File: src/rtl/decoder_pkg.sv
// rtl/decoder_pkg.sv - opcode/funct, ALU, writeback and instruction-class encodings
package decoder_pkg;

    localparam logic [5:0] OP_RTYPE = 6'h00;
    localparam logic [5:0] OP_J     = 6'h02;
    localparam logic [5:0] OP_BEQ   = 6'h04;
    localparam logic [5:0] OP_ADDI  = 6'h08;
    localparam logic [5:0] OP_SLTI  = 6'h0A;
    localparam logic [5:0] OP_ANDI  = 6'h0C;
    localparam logic [5:0] OP_ORI   = 6'h0D;
    localparam logic [5:0] OP_XORI  = 6'h0E;
    localparam logic [5:0] OP_LUI   = 6'h0F;
    localparam logic [5:0] OP_LW    = 6'h23;
    localparam logic [5:0] OP_SW    = 6'h2B;

    localparam logic [5:0] FN_SLL = 6'h00;
    localparam logic [5:0] FN_SRL = 6'h02;
    localparam logic [5:0] FN_SRA = 6'h03;
    localparam logic [5:0] FN_ADD = 6'h20;
    localparam logic [5:0] FN_SUB = 6'h22;
    localparam logic [5:0] FN_AND = 6'h24;
    localparam logic [5:0] FN_OR  = 6'h25;
    localparam logic [5:0] FN_XOR = 6'h26;
    localparam logic [5:0] FN_NOR = 6'h27;
    localparam logic [5:0] FN_SLT = 6'h2A;

    localparam logic [3:0] ALU_AND = 4'b0000;
    localparam logic [3:0] ALU_OR  = 4'b0001;
    localparam logic [3:0] ALU_ADD = 4'b0010;
    localparam logic [3:0] ALU_XOR = 4'b0011;
    localparam logic [3:0] ALU_NOR = 4'b0100;
    localparam logic [3:0] ALU_SUB = 4'b0110;
    localparam logic [3:0] ALU_SLT = 4'b0111;
    localparam logic [3:0] ALU_SLL = 4'b1000;
    localparam logic [3:0] ALU_SRL = 4'b1001;
    localparam logic [3:0] ALU_SRA = 4'b1010;

    localparam logic [1:0] WB_ALU = 2'b00;
    localparam logic [1:0] WB_MEM = 2'b01;
    localparam logic [1:0] WB_IMM = 2'b10;

    typedef enum logic [2:0] {
        PATH_R_ALU   = 3'd0,
        PATH_SHIFT   = 3'd1,
        PATH_I_ALU   = 3'd2,
        PATH_LOAD    = 3'd3,
        PATH_STORE   = 3'd4,
        PATH_BRANCH  = 3'd5,
        PATH_JUMP    = 3'd6,
        PATH_ILLEGAL = 3'd7
    } path_t;

    typedef struct packed {
        logic       reg_dst;
        logic       jump;
        logic       branch;
        logic       mem_read;
        logic       mem_write;
        logic [1:0] mem_to_reg;
        logic [3:0] alu_control;
        logic       alu_src;
        logic       reg_write;
        logic       select_shamt;
        path_t      path;
    } ctrl_t;

    // Logical immediates are zero-extended, lui shifts into the upper half.
    function automatic logic [31:0] extend_imm(input logic [5:0] opcode, input logic [15:0] imm);
        case (opcode)
            OP_ANDI, OP_ORI, OP_XORI: return {16'h0000, imm};
            OP_LUI:                   return {imm, 16'h0000};
            default:                  return {{16{imm[15]}}, imm};
        endcase
    endfunction

endpackage

File: src/rtl/control_lut.sv
// rtl/control_lut.sv - combinational opcode/funct to control bundle decode
module control_lut
    import decoder_pkg::*;
(
    input  logic [5:0] opcode,
    input  logic [5:0] funct,
    output ctrl_t      ctrl
);

    function automatic ctrl_t r_op(input logic [3:0] alu, input logic shift);
        ctrl_t c;
        c              = '0;
        c.reg_dst      = 1'b1;
        c.reg_write    = 1'b1;
        c.alu_control  = alu;
        c.select_shamt = shift;
        c.path         = shift ? PATH_SHIFT : PATH_R_ALU;
        return c;
    endfunction

    function automatic ctrl_t i_op(input logic [3:0] alu, input logic [1:0] wb);
        ctrl_t c;
        c             = '0;
        c.alu_src     = 1'b1;
        c.reg_write   = 1'b1;
        c.alu_control = alu;
        c.mem_to_reg  = wb;
        c.path        = PATH_I_ALU;
        return c;
    endfunction

    // Anything not matched falls through as an all-zero NOP tagged illegal.
    always_comb begin
        ctrl      = '0;
        ctrl.path = PATH_ILLEGAL;
        case (opcode)
            OP_RTYPE: begin
                case (funct)
                    FN_ADD:  ctrl = r_op(ALU_ADD, 1'b0);
                    FN_SUB:  ctrl = r_op(ALU_SUB, 1'b0);
                    FN_AND:  ctrl = r_op(ALU_AND, 1'b0);
                    FN_OR:   ctrl = r_op(ALU_OR,  1'b0);
                    FN_XOR:  ctrl = r_op(ALU_XOR, 1'b0);
                    FN_NOR:  ctrl = r_op(ALU_NOR, 1'b0);
                    FN_SLT:  ctrl = r_op(ALU_SLT, 1'b0);
                    FN_SLL:  ctrl = r_op(ALU_SLL, 1'b1);
                    FN_SRL:  ctrl = r_op(ALU_SRL, 1'b1);
                    FN_SRA:  ctrl = r_op(ALU_SRA, 1'b1);
                    default: ;
                endcase
            end
            OP_ADDI: ctrl = i_op(ALU_ADD, WB_ALU);
            OP_SLTI: ctrl = i_op(ALU_SLT, WB_ALU);
            OP_ANDI: ctrl = i_op(ALU_AND, WB_ALU);
            OP_ORI:  ctrl = i_op(ALU_OR,  WB_ALU);
            OP_XORI: ctrl = i_op(ALU_XOR, WB_ALU);
            OP_LUI:  ctrl = i_op(ALU_AND, WB_IMM);
            OP_LW: begin
                ctrl.alu_src     = 1'b1;
                ctrl.mem_read    = 1'b1;
                ctrl.mem_to_reg  = WB_MEM;
                ctrl.reg_write   = 1'b1;
                ctrl.alu_control = ALU_ADD;
                ctrl.path        = PATH_LOAD;
            end
            OP_SW: begin
                ctrl.alu_src     = 1'b1;
                ctrl.mem_write   = 1'b1;
                ctrl.alu_control = ALU_ADD;
                ctrl.path        = PATH_STORE;
            end
            OP_BEQ: begin
                ctrl.branch      = 1'b1;
                ctrl.alu_control = ALU_SUB;
                ctrl.path        = PATH_BRANCH;
            end
            OP_J: begin
                ctrl.jump = 1'b1;
                ctrl.path = PATH_JUMP;
            end
            default: ;
        endcase
    end

endmodule

File: src/rtl/decoder_control.sv
// rtl/decoder_control.sv - registered instruction decoder and main control unit
module decoder_control
    import decoder_pkg::*;
(
    input  logic        clk,
    input  logic        reset,
    input  logic        en,
    input  logic [31:0] instr,
    output logic        RegDst,
    output logic        Jump,
    output logic        Branch,
    output logic        MemRead,
    output logic        MemWrite,
    output logic [1:0]  MemtoReg,
    output logic [3:0]  ALU_Control,
    output logic        ALUSrc,
    output logic        RegWrite,
    output logic [31:0] imm_extended,
    output logic [4:0]  rs,
    output logic [4:0]  rt,
    output logic [4:0]  rd,
    output logic [4:0]  shamt,
    output logic [25:0] jump_address,
    output logic [2:0]  path_index,
    output logic        decoder_done,
    output logic        select_shamt
);

    ctrl_t       ctrl;
    logic [31:0] imm_next;

    control_lut u_control_lut (
        .opcode (instr[31:26]),
        .funct  (instr[5:0]),
        .ctrl   (ctrl)
    );

    assign imm_next = extend_imm(instr[31:26], instr[15:0]);

    // With en low only the done flag drops; the decoded word is held for the datapath.
    always_ff @(posedge clk or posedge reset) begin
        if (reset) begin
            RegDst       <= 1'b0;
            Jump         <= 1'b0;
            Branch       <= 1'b0;
            MemRead      <= 1'b0;
            MemWrite     <= 1'b0;
            MemtoReg     <= 2'b00;
            ALU_Control  <= 4'b0000;
            ALUSrc       <= 1'b0;
            RegWrite     <= 1'b0;
            imm_extended <= 32'h0;
            rs           <= 5'd0;
            rt           <= 5'd0;
            rd           <= 5'd0;
            shamt        <= 5'd0;
            jump_address <= 26'd0;
            path_index   <= 3'd0;
            decoder_done <= 1'b0;
            select_shamt <= 1'b0;
        end else if (en) begin
            RegDst       <= ctrl.reg_dst;
            Jump         <= ctrl.jump;
            Branch       <= ctrl.branch;
            MemRead      <= ctrl.mem_read;
            MemWrite     <= ctrl.mem_write;
            MemtoReg     <= ctrl.mem_to_reg;
            ALU_Control  <= ctrl.alu_control;
            ALUSrc       <= ctrl.alu_src;
            RegWrite     <= ctrl.reg_write;
            imm_extended <= imm_next;
            rs           <= instr[25:21];
            rt           <= instr[20:16];
            rd           <= instr[15:11];
            shamt        <= instr[10:6];
            jump_address <= instr[25:0];
            path_index   <= ctrl.path;
            decoder_done <= 1'b1;
            select_shamt <= ctrl.select_shamt;
        end else begin
            decoder_done <= 1'b0;
        end
    end

endmodule

File: config.mk
export PLATFORM = asap7
export DESIGN_NAME = decoder_control
export DESIGN_NICKNAME = d
export VERILOG_FILES = /design/src/rtl/decoder_pkg.sv /design/src/rtl/control_lut.sv /design/src/rtl/decoder_control.sv
export SDC_FILE = /design/constraint.sdc
export NUM_CORES = 1
export LEC_CHECK = 0
export BUFFER_PORTS_ARGS = -buffer_cell BUFx4_ASAP7_75t_R
export CAP_MARGIN = 20
export CORE_MARGIN = 1
export CORE_UTILIZATION = 53
export CORNER = TC
export CTS_CLUSTER_DIAMETER = 20
export DETAILED_ROUTE_END_ITERATION = 8
export PLACE_DENSITY_LB_ADDON = 0.1
export SYNTH_ARGS = -nofsm -noshare
export SYNTH_HDL_FRONTEND = slang
export SYNTH_SLANG_ARGS = --single-unit
File: constraint.sdc
# times in ps, capacitances in fF
create_clock -name clk -period 270 [get_ports clk]
set_input_delay 13.5 -clock clk [delete_from_list [all_inputs] [get_ports clk]]
set_output_delay 13.5 -clock clk [all_outputs]
set_load 5 [all_outputs]
== After elaboration in Yosys (flattened, before gate mapping) ==
Index checks and enable logic that the tools add are counted.

* Equality and inequality tests: 19
* Multiplexer cells: 14
* Reduce and logical (&&, ||, !) cells: 7

{| class="wikitable"
|+ Operator list
! operator !! count
|-
| $pmux 17 s10 || 1
|-
| $pmux 32 s2 || 1
|-
| $eq 6x6->1 const B || 9
|-
| $eq 6x4->1 const B || 6
|-
| $pmux 4 s6 || 1
|-
| $eq 6x2->1 const B || 3
|-
| $pmux 3 s6 || 1
|-
| $logic_not 6->1 || 2
|-
| $pmux 1 s2 || 6
|-
| $reduce_or 8->1 || 1
|-
| $reduce_or 7->1 || 1
|-
| $eq 6x3->1 const B || 1
|-
| $pmux 2 s3 || 1
|-
| $reduce_or 3->1 || 2
|-
| $reduce_or 6->1 || 1
|-
| $mux 1 || 3
|}

* Bits in registers: 96
* Output and inout port bits: 96
* Logic and storage cells: 58

== Depth between registers and ports, before layout ==
Gate-level depths: netlist (run 1).

* Depth in word-level cells: 3
* Depth in mapped cells: 8
* Depth with buffers taken out: 5

== Modules after synthesis ==
From an unflattened synthesis (run 1), not the netlist that was laid out.

* Cell total of the unflattened synthesis: 428
* Area, all modules: 58.962 um2

{| class="wikitable"
|+ By module, submodules not included
! module !! times used !! cells an instance !! area an instance (um2) !! seq. area each (um2)
|-
| decoder_control || 1 || 350 || 51.992 || 28.810
|-
| control_lut || 1 || 78 || 6.969 || 0.000
|}

== Least setup slack after synthesis (run 1) ==
No wires, ideal clock.

* Path type: input-to-reg
* Start point: in instr[31]
* End point: reg path_index[0]
* Arrival: 202.2 ps
* Setup slack: 39.5 ps
* Cell stages on the path: 6
* Cells stage by stage: BUFx6f -> OR4x1 -> OR3x1 -> OR5x1 -> AND4x1 -> AOI22x1

* Cells in the longest elaborated chain, start to end: 3

{| class="wikitable"
|+ RTL lines
! item !! RTL line !! text
|-
| from (decl) || decoder_control.sv:8 || <nowiki>input logic [31:0] instr,</nowiki>
|-
| $eq 6x4->1 || control_lut.sv:36 || <nowiki>case (opcode)</nowiki>
|-
| $reduce_or 6->1 (no source line) || n/a ||
|-
| $pmux 3 s6 (*) || control_lut.sv:36 ||
|-
| to (signal assigned) || decoder_control.sv:77 || <nowiki>path_index <= ctrl.path;</nowiki>
|-
| to (decl) || decoder_control.sv:24 || <nowiki>output logic [2:0] path_index,</nowiki>
|}

Every way passes the cells marked *; elsewhere a longest branch is shown, timed or not.
A chain may end at the register's enable or synchronous reset.

== Worst setup path after layout (run 1) ==
* Start point: in instr[30]
* End point: reg path_index[0]

The elaborated chain is that of the path after synthesis.

==> results of run 1 <==
==> cell families (layout without fill, tap and decap cells) <==
logic type,count (synthesis),count (layout)
XOR/XNOR,2,2
adder cells (fa/ha/maj),1,1
flip-flops,74,74
other,1,74
AO/OA/AOI/OAI,109,109
AND/OR/NAND/NOR,71,71
buffers and inverters,133,308
==> placed cells by master (no fill, tap or decap), types with 7 or more instances in the layout <==
| cell type | n |
|---|---|
| INVx1 | 87 |
| OAI21x1 | 17 |
| AO22x1 | 16 |
| AO21x1 | 27 |
| OR3x1 | 7 |
| DFFASRHQNx1 | 74 |
| OA21x2 | 32 |
| TIEHIx1 | 74 |
| BUFx4 | 130 |
| NAND2x1 | 31 |
| AND3x1 | 7 |
| BUFx2 | 76 |
==> per-stage QoR <==
stage / setup WS (ps) / util (%)
floorplan: 39.5 / -
global placement: 24.4 / 70.1
detailed placement: 20.3 / 70.1
CTS: 65.7 / 76.3
global route: 56.0 / 76.7
finish: 56.6 / 76.7
==> registers in the layout (all words and copies together) (netlist names) <==
register / flops
rd: 4
Branch: 1
ALU_Control: 4
rt: 4
ALUSrc: 1
RegWrite: 1
rs: 5
shamt: 4
path_index: 3
MemtoReg: 1
Jump: 1
jump_address: 9
MemRead: 1
MemWrite: 1
imm_extended: 32
decoder_done: 1
RegDst: 1
==> power breakdown <==
group          switching [uW]  total (uW)  internal [uW]
logic                     147         265            118
clock network             112         215            102
registers                15.7         299            284
==> tightest hold or removal path, cell delays in order <==
cell and delay (ps):
BUFx2 15, BUFx4 25, INVx1 11, NAND2x1 8, OA21x2 16
==> final cells by class <==
class                      instances  area share (%)
inverter                          89            5.10
tie                               74            4.21
sequential                        74            36.4
clock buffer                      14            2.03
timing repair buffer             203            24.6
tap                               74            2.80
multi-input combinational        183            24.5
clock inverter                     2           0.246
==> worst paths after layout <==
kind	startpoint	slack [ps]	cells after the start	end
worst max register to register	rs[3]	143	2	rs[3]
worst min-delay path	instr[15]	3	5	jump_address[15]
worst min register to register	path_index[2]	56	1	path_index[2]
max in group asynchronous	reset	202	5	path_index[0]
min in group asynchronous	reset	9	5	rt[1]
worst max-delay path	instr[30]	57	8	path_index[0]
==> layer usage <==
metal  part of all wire [%]  vias to the layer above
M6                        0                        0
M1                        -                     1633
M5                      5.0                        0
M3                       49                      294
M4                      9.8                       79
M2                       36                     2306
M7                        0                        -
==> flow_summary_export.csv, run 1 <==
group,metric,value,unit
clocking,cts.clk_slew.worst_paths,38,ps
synth,ys_warn_count,1,
sta,worst_slew_pin_slew,132,ps
power_and_ir_drop,p_leak,0.0555,uW
final_layout,fin_area,77.0,um^2
drt,drtIter0Drc,97,
global_route,top_usage_layer,"M2",
status,outcome,"finished clean",
sta,slew_violations,0,
final_layout,antennaDiodeCount,0,
final_layout,fin_nets,669,
drt,wl,1.18,mm
synth,syn_inst,391,
global_route,grt_max_degree,69,
clocking,h-tree-depth,3,
synth,yosysSeqAreaShare,51.7,%
synth,synth-compound-area-share,22.0,%
clocking,cts_sinks,74,
critical_path,critPathArrivalTime,254,ps
clocking,cts_root_buffer,"BUFx2",
final_layout,synthToLayoutAreaGrowth,41.9,%
final_layout,post_layout_nonfiller_instances,713,
worst_hold_path,hp-class,"in2reg",
critical_path,start_kind,"input port",
synth,synth_top_cells_by_count,"INVx1 (89), DFFASRHQNx1 (74), BUFx2 (41)",
final_layout,regArea,28.1,um^2
sta,fmax,4690,MHz
synth,synth-seq-cells,74,
critical_path,critical_path_class,"in2reg",
synth,ys.flop_type,"DFFASRHQNx1",
sta,rsz0062_at_grt,"false",
placed_design,place_area,70.3,um^2
floorplanning,rows,37,
synth,synth.cell_area,54.2,um^2
global_route,gr-usage-m3,20.3,%
critical_path,cpMostUsedCell,"BUFx2",
clocking,cts-buffers-inserted,9,
placed_design,globalplace.congestion,0.530,
power_and_ir_drop,power,779,uW
power_and_ir_drop,ir_drop,0.00463,V
synth,synth_fa_ha_area_share,0.242,%
clocking,cts_hold_repair.buffers,62,
power_and_ir_drop,powerDensity,10100,nW/um^2
floorplanning,dieArea,147,um^2
drt,dr_wl_m4,115,um
floorplanning,die_h,12.1,um
synth,synth_comb_area_leader,"compound AO/OA/AOI/OAI gates",
floorplanning,initial_core_util,54.1,%
critical_path,worst-path-buf-inv,3,
global_route,gr-usage-all-layers,10.2,%
synth,netlist_top_cells_area,"DFFASRHQNx1 (52%), INVx1 (7.2%), OA21x2 (6.0%), BUFx2 (5.5%), NAND2x1 (5.0%)",
synth,yosysMostFrequentCell,"INVx1",
critical_path,slowest_stage,"OR5x1",
floorplanning,die_w,12.1,um
synth,ys_types,31,
placed_design,dpl.cell_count,630,
clocking,insertion_delay,64,ps
sta,finalSetupTns,0,ps
drt,wl_m3,575,um
critical_path,path_cells,"BUFx2, BUFx2, BUFx4, OR4x1, OR3x1, OR5x1, AND4x1, AOI22x1",
drt,ant_nets,0,
sta,slew_headroom,58.6,%
synth,async_flop_share,100,%
drt,post-route-drc-count,0,
sta,finClkSkew,0,ps
synth,yosysTopAreaCell,"DFFASRHQNx1",
clocking,cts.repair.resized,0,
critical_path,max_stage_delay,53,ps
drt,vias,4312,
floorplanning,core_area,100,um^2
synth,synthSimpleGateAreaFrac,11.9,%
placed_design,portBuffers,130,
sta,fin_crit_sh,79.1,%
clocking,cts_buffer_depth,2,
drt,wl_m2,427,um
sta,hold_ws,3.45,ps
global_route,use_m4,2.92,%
clocking,cts_tree,"built",
critical_path,worstPathMaxFanout,5,
synth,netlist.area_leader.share,51.7,%
sta,hold_violations,0,
sta,fin_crit,213,ps
final_layout,multi_input_area,18.9,um^2
global_route,grt_pass1_vias,4142,
drt,vias_per_cell,6.05,
clocking,postCtsSetupRepairBufs,0,
critical_path,required,310,ps
floorplanning,ios,131,
drt,firstDrtPassIters,4,
critical_path,cpLargestDelayFamily,"simple AND/OR/NAND/NOR gates",
drt,avgRoutedWirePerCell,1.65,um
final_layout,drive_above_1_share,42.9,%
synth,avgSynthCellArea,0.139,um^2
synth,synth-xor-area-share,0.591,%
flow_run,maxCapViolations,0,
placed_design,dp_hpwl,851,um
final_layout,fillers,503,
critical_path,end_kind,"register",
sta,finalSetupViolCount,0,
global_route,grt-ovfl-total,0,
global_route,grt_first_pass_wirelength,1.97,mm
global_route,use_m2,23.2,%
No activity file was read; power rests on OpenSTA's default activity.
==> run 2: changes to the inputs <==
--- a/config.mk
+++ b/config.mk
@@ -5,10 +5,11 @@
 export SDC_FILE = /design/constraint.sdc
 export NUM_CORES = 1
 export LEC_CHECK = 0
+export ABC_AREA = 1
 export BUFFER_PORTS_ARGS = -buffer_cell BUFx4_ASAP7_75t_R
 export CAP_MARGIN = 20
 export CORE_MARGIN = 1
-export CORE_UTILIZATION = 53
+export CORE_UTILIZATION = 48
 export CORNER = TC
 export CTS_CLUSTER_DIAMETER = 20
 export DETAILED_ROUTE_END_ITERATION = 8
==> constraint.sdc (replaced) <==
# times in ps, capacitances in fF
create_clock -name clk -period 190 [get_ports clk]
set_input_delay 9.5 -clock clk [delete_from_list [all_inputs] [get_ports clk]]
set_output_delay 9.5 -clock clk [all_outputs]
set_load 5 [all_outputs]
==> run 2 against run 1 <==
Net effect:
- clock power grew 47%
- power is 42% higher
- setup slack lost 53 ps
- final cell count increased by 4.3%
- non-clock buffer count up 4
- area after synthesis increased by 2.3%
- clock skew did not move
- wire length increased by 1.2%
==> flow_summary_export.csv, run 2 <==
group,metric,value,unit
drt,post-route-drc-count,0,
final_layout,top_register,"imm_extended",
floorplanning,initial_core_util,49.3,%
final_layout,regArea,28.1,um^2
drt,wl_m3,585,um
clocking,cts_root_buffer,"BUFx4",
sta,slew_headroom,74.3,%
global_route,grt_pass1_vias,4084,
synth,yosysSeqAreaShare,50.5,%
synth,synth_top_cells_by_count,"INVx1 (100), DFFASRHQNx1 (74), NOR2x1 (38)",
placed_design,portBuffers,130,
clocking,insertion_delay,62,ps
critical_path,r2r_start,"rt[1]",
drt,firstDrtPassIters,3,
critical_path,required,181,ps
final_layout,antennaDiodeCount,0,
clocking,cts_buffer_depth,2,
critical_path,critPathArrivalTime,177,ps
final_layout,fin_nets,696,
synth,synth-seq-cells,74,
final_layout,final_cell_mix,"BUFx4 (137), INVx1 (96), DFFASRHQNx1 (74), TIEHIx1 (74), BUFx2 (45)",
power_and_ir_drop,ir_drop,0.00686,V
global_route,grt-ovfl-total,0,
synth,synth.cell_area,55.5,um^2
sta,hold_violations,0,
sta,rsz0062_at_grt,"true",
global_route,grt_first_pass_wirelength,1.95,mm
placed_design,globalplace.congestion,0.545,
synth,async_flop_share,100,%
floorplanning,core_area,113,um^2
power_and_ir_drop,p_leak,0.0599,uW
floorplanning,ios,131,
sta,fin_crit,187,ps
clocking,cts.clk_slew.worst_paths,23,ps
synth,netlist_top_cells_area,"DFFASRHQNx1 (51%), INVx1 (7.9%), NOR2x1 (6.0%), AO21x1 (5.5%), OAI21x1 (4.4%)",
final_layout,drive_above_1_share,43.8,%
critical_path,r2r-end,"rt[1]",
synth,syn_inst,407,
placed_design,place_area,73.7,um^2
synth,ys_warn_count,1,
final_layout,post_layout_nonfiller_instances,744,
drt,wl,1.19,mm
floorplanning,die_w,12.8,um
drt,ant_nets,0,
final_layout,final_common_cell,"BUFx4",
critical_path,crit_start,"rs[3]",
drt,avgRoutedWirePerCell,1.60,um
critical_path,end_kind,"primary output",
drt,dr_wl_m4,108,um
sta,finClkSkew,0,ps
synth,ys_types,29,
floorplanning,dieArea,163,um^2
critical_path,critical_path_class,"reg2out",
sta,worst_slew_pin_slew,82.2,ps
final_layout,fin_area,79.7,um^2
worst_hold_path,hp-class,"in2reg",
clocking,cts-buffers-inserted,9,
synth,avgSynthCellArea,0.136,um^2
drt,vias,4215,
sta,fin_crit_sh,98.3,%
final_layout,fillers,584,
floorplanning,die_h,12.8,um
synth,yosysMostFrequentCell,"INVx1",
drt,wl_m2,441,um
synth,netlist.area_leader.share,50.5,%
critical_path,rr_worst_depth,3,
placed_design,dp_hpwl,888,um
final_layout,largest_reg_flops,32,
clocking,cts_sinks,74,
global_route,gr-usage-all-layers,9.19,%
clocking,h-tree-depth,3,
critical_path,worstPathMaxFanout,2,
critical_path,r2r_slack,62,ps
critical_path,start_kind,"register",
critical_path,crit_end,"jump_address[24]",
clocking,cts_tree,"built",
placed_design,dpl.cell_count,674,
final_layout,multi_input_area,19.8,um^2
drt,vias_per_cell,5.67,
sta,fmax,5350,MHz
final_layout,synthToLayoutAreaGrowth,43.6,%
power_and_ir_drop,powerDensity,13900,nW/um^2
sta,slew_violations,0,
synth,yosysTopAreaCell,"DFFASRHQNx1",
drt,drtIter0Drc,43,
flow_run,maxCapViolations,0,
sta,finalSetupViolCount,0,
synth,ys.flop_type,"DFFASRHQNx1",
status,outcome,"finished clean",
floorplanning,rows,39,
final_layout,reg_top3,"imm_extended (32), jump_address (9), rs (5)",
global_route,grt_max_degree,34,
-- run 2: what timing repair did --
| item | in CTS | in global routing |
|---|---|---|
| endpoints found under the hold margin | 75 | 0 |
| endpoints found under the setup margin | 0 | 30 |
| setup buffers | 0 | 10 |
| resized for setup | 0 | 5 |
| hold buffers | 44 | 0 |
-- run 2: cell type report --
class                   count  area share (%)
clock buffers              13            1.94
clock inverters             3           0.311
inverters                 105            5.93
multi-input cells         190            24.9
flip-flops and latches     74            35.2
well taps                  78            2.85
tie cells                  74            4.06
repair buffers            207            24.8
-- run 2: kinds of logic (layout without fill, tap and decap cells) --
family | after synthesis | in the layout | share of synthesized area, %
flip-flops | 74 | 74 | 50.5
buffers and inverters | 142 | 328 | 13.7
AO/OA/AOI/OAI | 100 | 100 | 19.8
other | 1 | 74 | 0.0788
AND/OR/NAND/NOR | 90 | 90 | 15.9
-- run 2: worst min path at each step --
stage | endpoint | start | slack [ps] | cells after the start
CTS | rt[1] | instr[17] | 4 | 4
finish | rt[1] | instr[17] | 5 | 4
global route | rt[1] | instr[17] | 2 | 4
detailed placement | rs[1] | reset | 35 | 2
floorplan | decoder_done | en | -0.9 | 0
global placement | rt[1] | reset | 34 | 2
-- run 2: report_power, final --
| group | leakage, uW | switching [uW] | internal [uW] |
|---|---|---|---|
| sequential | 0.0126 | 17.3 | 393 |
| combinational | 0.0451 | 214 | 169 |
| clock | 0.00221 | 161 | 155 |
| total | 0.0599 | 392 | 716 |
-- run 2: per-layer routing --
metal  vias up  global-route usage [%]  part of all wire [%]
M7           -                       0                     0
M6           0                       0                     0
M5           0                    3.69                   4.8
M4          79                    2.55                   9.1
M3         257                    18.4                    49
M2        2227                    20.7                    37
M1        1652                       -                     -
-- run 2: critical path: stages, from the launching register on --
cell	delay [ps]
DFFASRHQNx1	67
INVx1	17
BUFx4	31
-- run 2: per-stage QoR --
step | total power [uW] | setup slack, ps | hold slack, ps | setup TNS [ps] | util (%)
final | 1110 | 3.14 | 4.99 | 0 | 70.8
after CTS | 1110 | 0.427 | 3.55 | 0 | 69.9
after floorplan | 657 | 30.6 | -0.876 | 0 | -
after global placement | 779 | 2.82 | 34.1 | 0 | 65.5
after detailed placement | 782 | -2.07 | 35.0 | -2.12 | 65.5
after global routing | 1150 | -5.12 | 2.25 | -56.3 | 70.8
==> run 3: changes to the inputs <==
==> constraint.sdc (replaced) <==
# times in ps, capacitances in fF
create_clock -name clk -period 190 [get_ports clk]
set_input_delay 19 -clock clk [delete_from_list [all_inputs] [get_ports clk]]
set_output_delay 19 -clock clk [all_outputs]
set_load 5 [all_outputs]
==> run 3 against run 2 <==
Net effect:
- critical path type unchanged
- design area increased by 8.4%
- critical endpoint is now jump_address[15]
- setup slack got worse by 5.7 ps
- the flow now finishes with violations (setup timing)
- global-route usage decreased by 0.17 points
- combinational power is 17% higher
- clock skew unchanged
- via count rose by 6.3%
- maximum frequency fell by 3.0%
==> flow_summary_export.csv, run 3 (synthesis gave the netlist of run 2 again) <==
group,metric,value,unit
status,outcome,"complete, but fails checks",
status,violations,"setup timing",
sta,rsz0062_at_grt,"true",
final_layout,antennaDiodeCount,0,
worst_hold_path,hold_start,"en",
global_route,grt_pass1_vias,4106,
placed_design,place_area,74.7,um^2
drt,ant_nets,0,
placed_design,globalplace.congestion,0.552,
final_layout,synthToLayoutAreaGrowth,55.7,%
final_layout,final_common_cell,"BUFx3",
critical_path,r2r-end,"rt[1]",
clocking,cts_root_buffer,"BUFx4",
global_route,gr-usage-all-layers,9.02,%
sta,hold_ws,3.86,ps
worst_hold_path,min_to,"ALUSrc",
clocking,cts_sinks,74,
sta,hold_violations,0,
drt,avgRoutedWirePerCell,1.63,um
final_layout,reg_top3,"imm_extended (32), jump_address (9), rs (5)",
clocking,cts-buffers-inserted,9,
critical_path,required,171,ps
critical_path,path_cells,"INVx2, BUFx4",
drt,firstDrtPassIters,3,
floorplanning,initial_core_util,49.3,%
critical_path,cpLargestDelayFamily,"flip-flops",
final_layout,fin_area,86.4,um^2
critical_path,end_kind,"primary output",
floorplanning,die_h,12.8,um
floorplanning,rows,39,
sta,finClkSkew,0,ps
sta,setup_ws,-2.57,ps
critical_path,rr_worst_depth,4,
floorplanning,dieArea,163,um^2
drt,wl,1.28,mm
final_layout,fin_nets,739,
drt,post-route-drc-count,0,
final_layout,post_layout_nonfiller_instances,787,
drt,vias_per_cell,5.69,
global_route,grt-ovfl-total,0,
power_and_ir_drop,ir_drop,0.00730,V
final_layout,top_register,"imm_extended",
sta,fin_crit,193,ps
clocking,cts.clk_slew.worst_paths,22,ps
floorplanning,die_w,12.8,um
sta,finalSetupViolCount,3,
placed_design,dp_hpwl,870,um
global_route,grt_first_pass_wirelength,1.93,mm
worst_hold_path,hp-class,"in2reg",
clocking,h-tree-depth,3,
critical_path,worstPathMaxFanout,3,
final_layout,fin_util,76.8,%
sta,slew_violations,0,
critical_path,slowest_stage,"DFFASRHQNx1",
critical_path,r2r_slack,36,ps
drt,vias,4480,
power_and_ir_drop,power,1160,uW
placed_design,portBuffers,130,
placed_design,dpl.cell_count,685,
power_and_ir_drop,p_leak,0.0718,uW
final_layout,largest_reg_flops,32,
final_layout,final_cell_mix,"BUFx3 (83), INVx1 (76), DFFASRHQNx1 (74), TIEHIx1 (74), BUFx4 (57)",
sta,worst_slew_pin_slew,124,ps
worst_hold_path,min_path_cells,3,
global_route,grt_max_degree,75,
clocking,cts_tree,"built",
floorplanning,ios,131,
sta,fin_crit_sh,101,%
drt,drtIter0Drc,52,
floorplanning,core_area,113,um^2
sta,slew_headroom,61.1,%
clocking,cts_buffer_depth,2,
final_layout,drive_above_1_share,50.1,%
critical_path,start_kind,"register",
critical_path,max_stage_delay,64,ps
sta,fmax,5190,MHz
power_and_ir_drop,powerDensity,13500,nW/um^2
clocking,insertion_delay,60,ps
critical_path,critPathArrivalTime,174,ps
critical_path,critical_path_class,"reg2out",
critical_path,r2r_start,"rt[1]",
critical_path,worst-path-buf-inv,2,
flow_run,maxCapViolations,0,
run 3: cell types whose count changed in the layout (fill, tap and decap cells not counted):
| cell | before | now |
|---|---|---|
| INVx4 | 0 | 1 |
| BUFx2 | 45 | 35 |
| BUFx4 | 137 | 57 |
| BUFx6f | 7 | 54 |
| BUFx8 | 2 | 1 |
| BUFx4f | 2 | 33 |
| INVx2 | 9 | 29 |
| BUFx10 | 1 | 2 |
| INVx3 | 2 | 0 |
| INVx1 | 96 | 76 |
| INVx5 | 1 | 0 |
| BUFx3 | 26 | 83 |
run 3: worst max-delay path by stage:
stage | from | depth (start not counted) | end | slack (ps)
floorplan | instr[31] | 6 | path_index[1] | 21
global placement | instr[31] | 7 | path_index[0] | -7
detailed placement | instr[31] | 8 | path_index[1] | -9
CTS | rt[2] | 2 | rt[2] | -3
global route | rd[1] | 2 | rd[1] | -9
finish | jump_address[15] | 2 | jump_address[15] | -3
run 3: power by group:
| part | total (uW) | switching (uW) | internal [uW] |
|---|---|---|---|
| Clock | 301 | 154 | 147 |
| Combinational | 450 | 234 | 216 |
| Sequential | 413 | 19.4 | 393 |
| Total | 1160 | 407 | 757 |
run 3: routing by layer:
layer  wire [um]  global-route usage [%]  vias to the layer above  part of all wire [%]
M7             0                       0                        -                     0
M6             0                       0                        0                     0
M5            47                    3.24                        0                   3.7
M4           121                    3.06                       79                   9.4
M3           651                    18.4                      261                    51
M2           462                    19.7                     2402                    36
M1             -                       -                     1738                     -
run 3: through the flow:
stage,TNS [ps],setup slack [ps]
floorplan,0,21.1
global placement,-113,-7.48
detailed placement,-176,-9.46
CTS,-60.1,-3.50
global route,-244,-8.98
finish,-4.50,-2.57
run 3: repair_timing:
action                                  4_1_cts  5_1_grt
gates resized for setup                      26      128
setup buffers                                17       38
pin swaps                                     0        0
endpoints found under the setup margin       55       94
hold buffers                                 27        4
endpoints found under the hold margin        82        8
run 3: area by class of cell:
cell class	count	area (um^2)
tie	74	3.24
clock inverter	1	0.0875
multi-input combinational	190	19.8
fill	566	26.2
tap	78	2.27
inverter	105	5.02
sequential	74	28.1
clock buffer	15	1.59
timing repair buffer	250	26.3
run 3: worst reg2reg max path, stage delays in order, from the launching register on:
cell and delay [ps]:
DFFASRHQNx1 69, BUFx3 26, BUFx3 17, NOR2x1 9, AO21x1 18
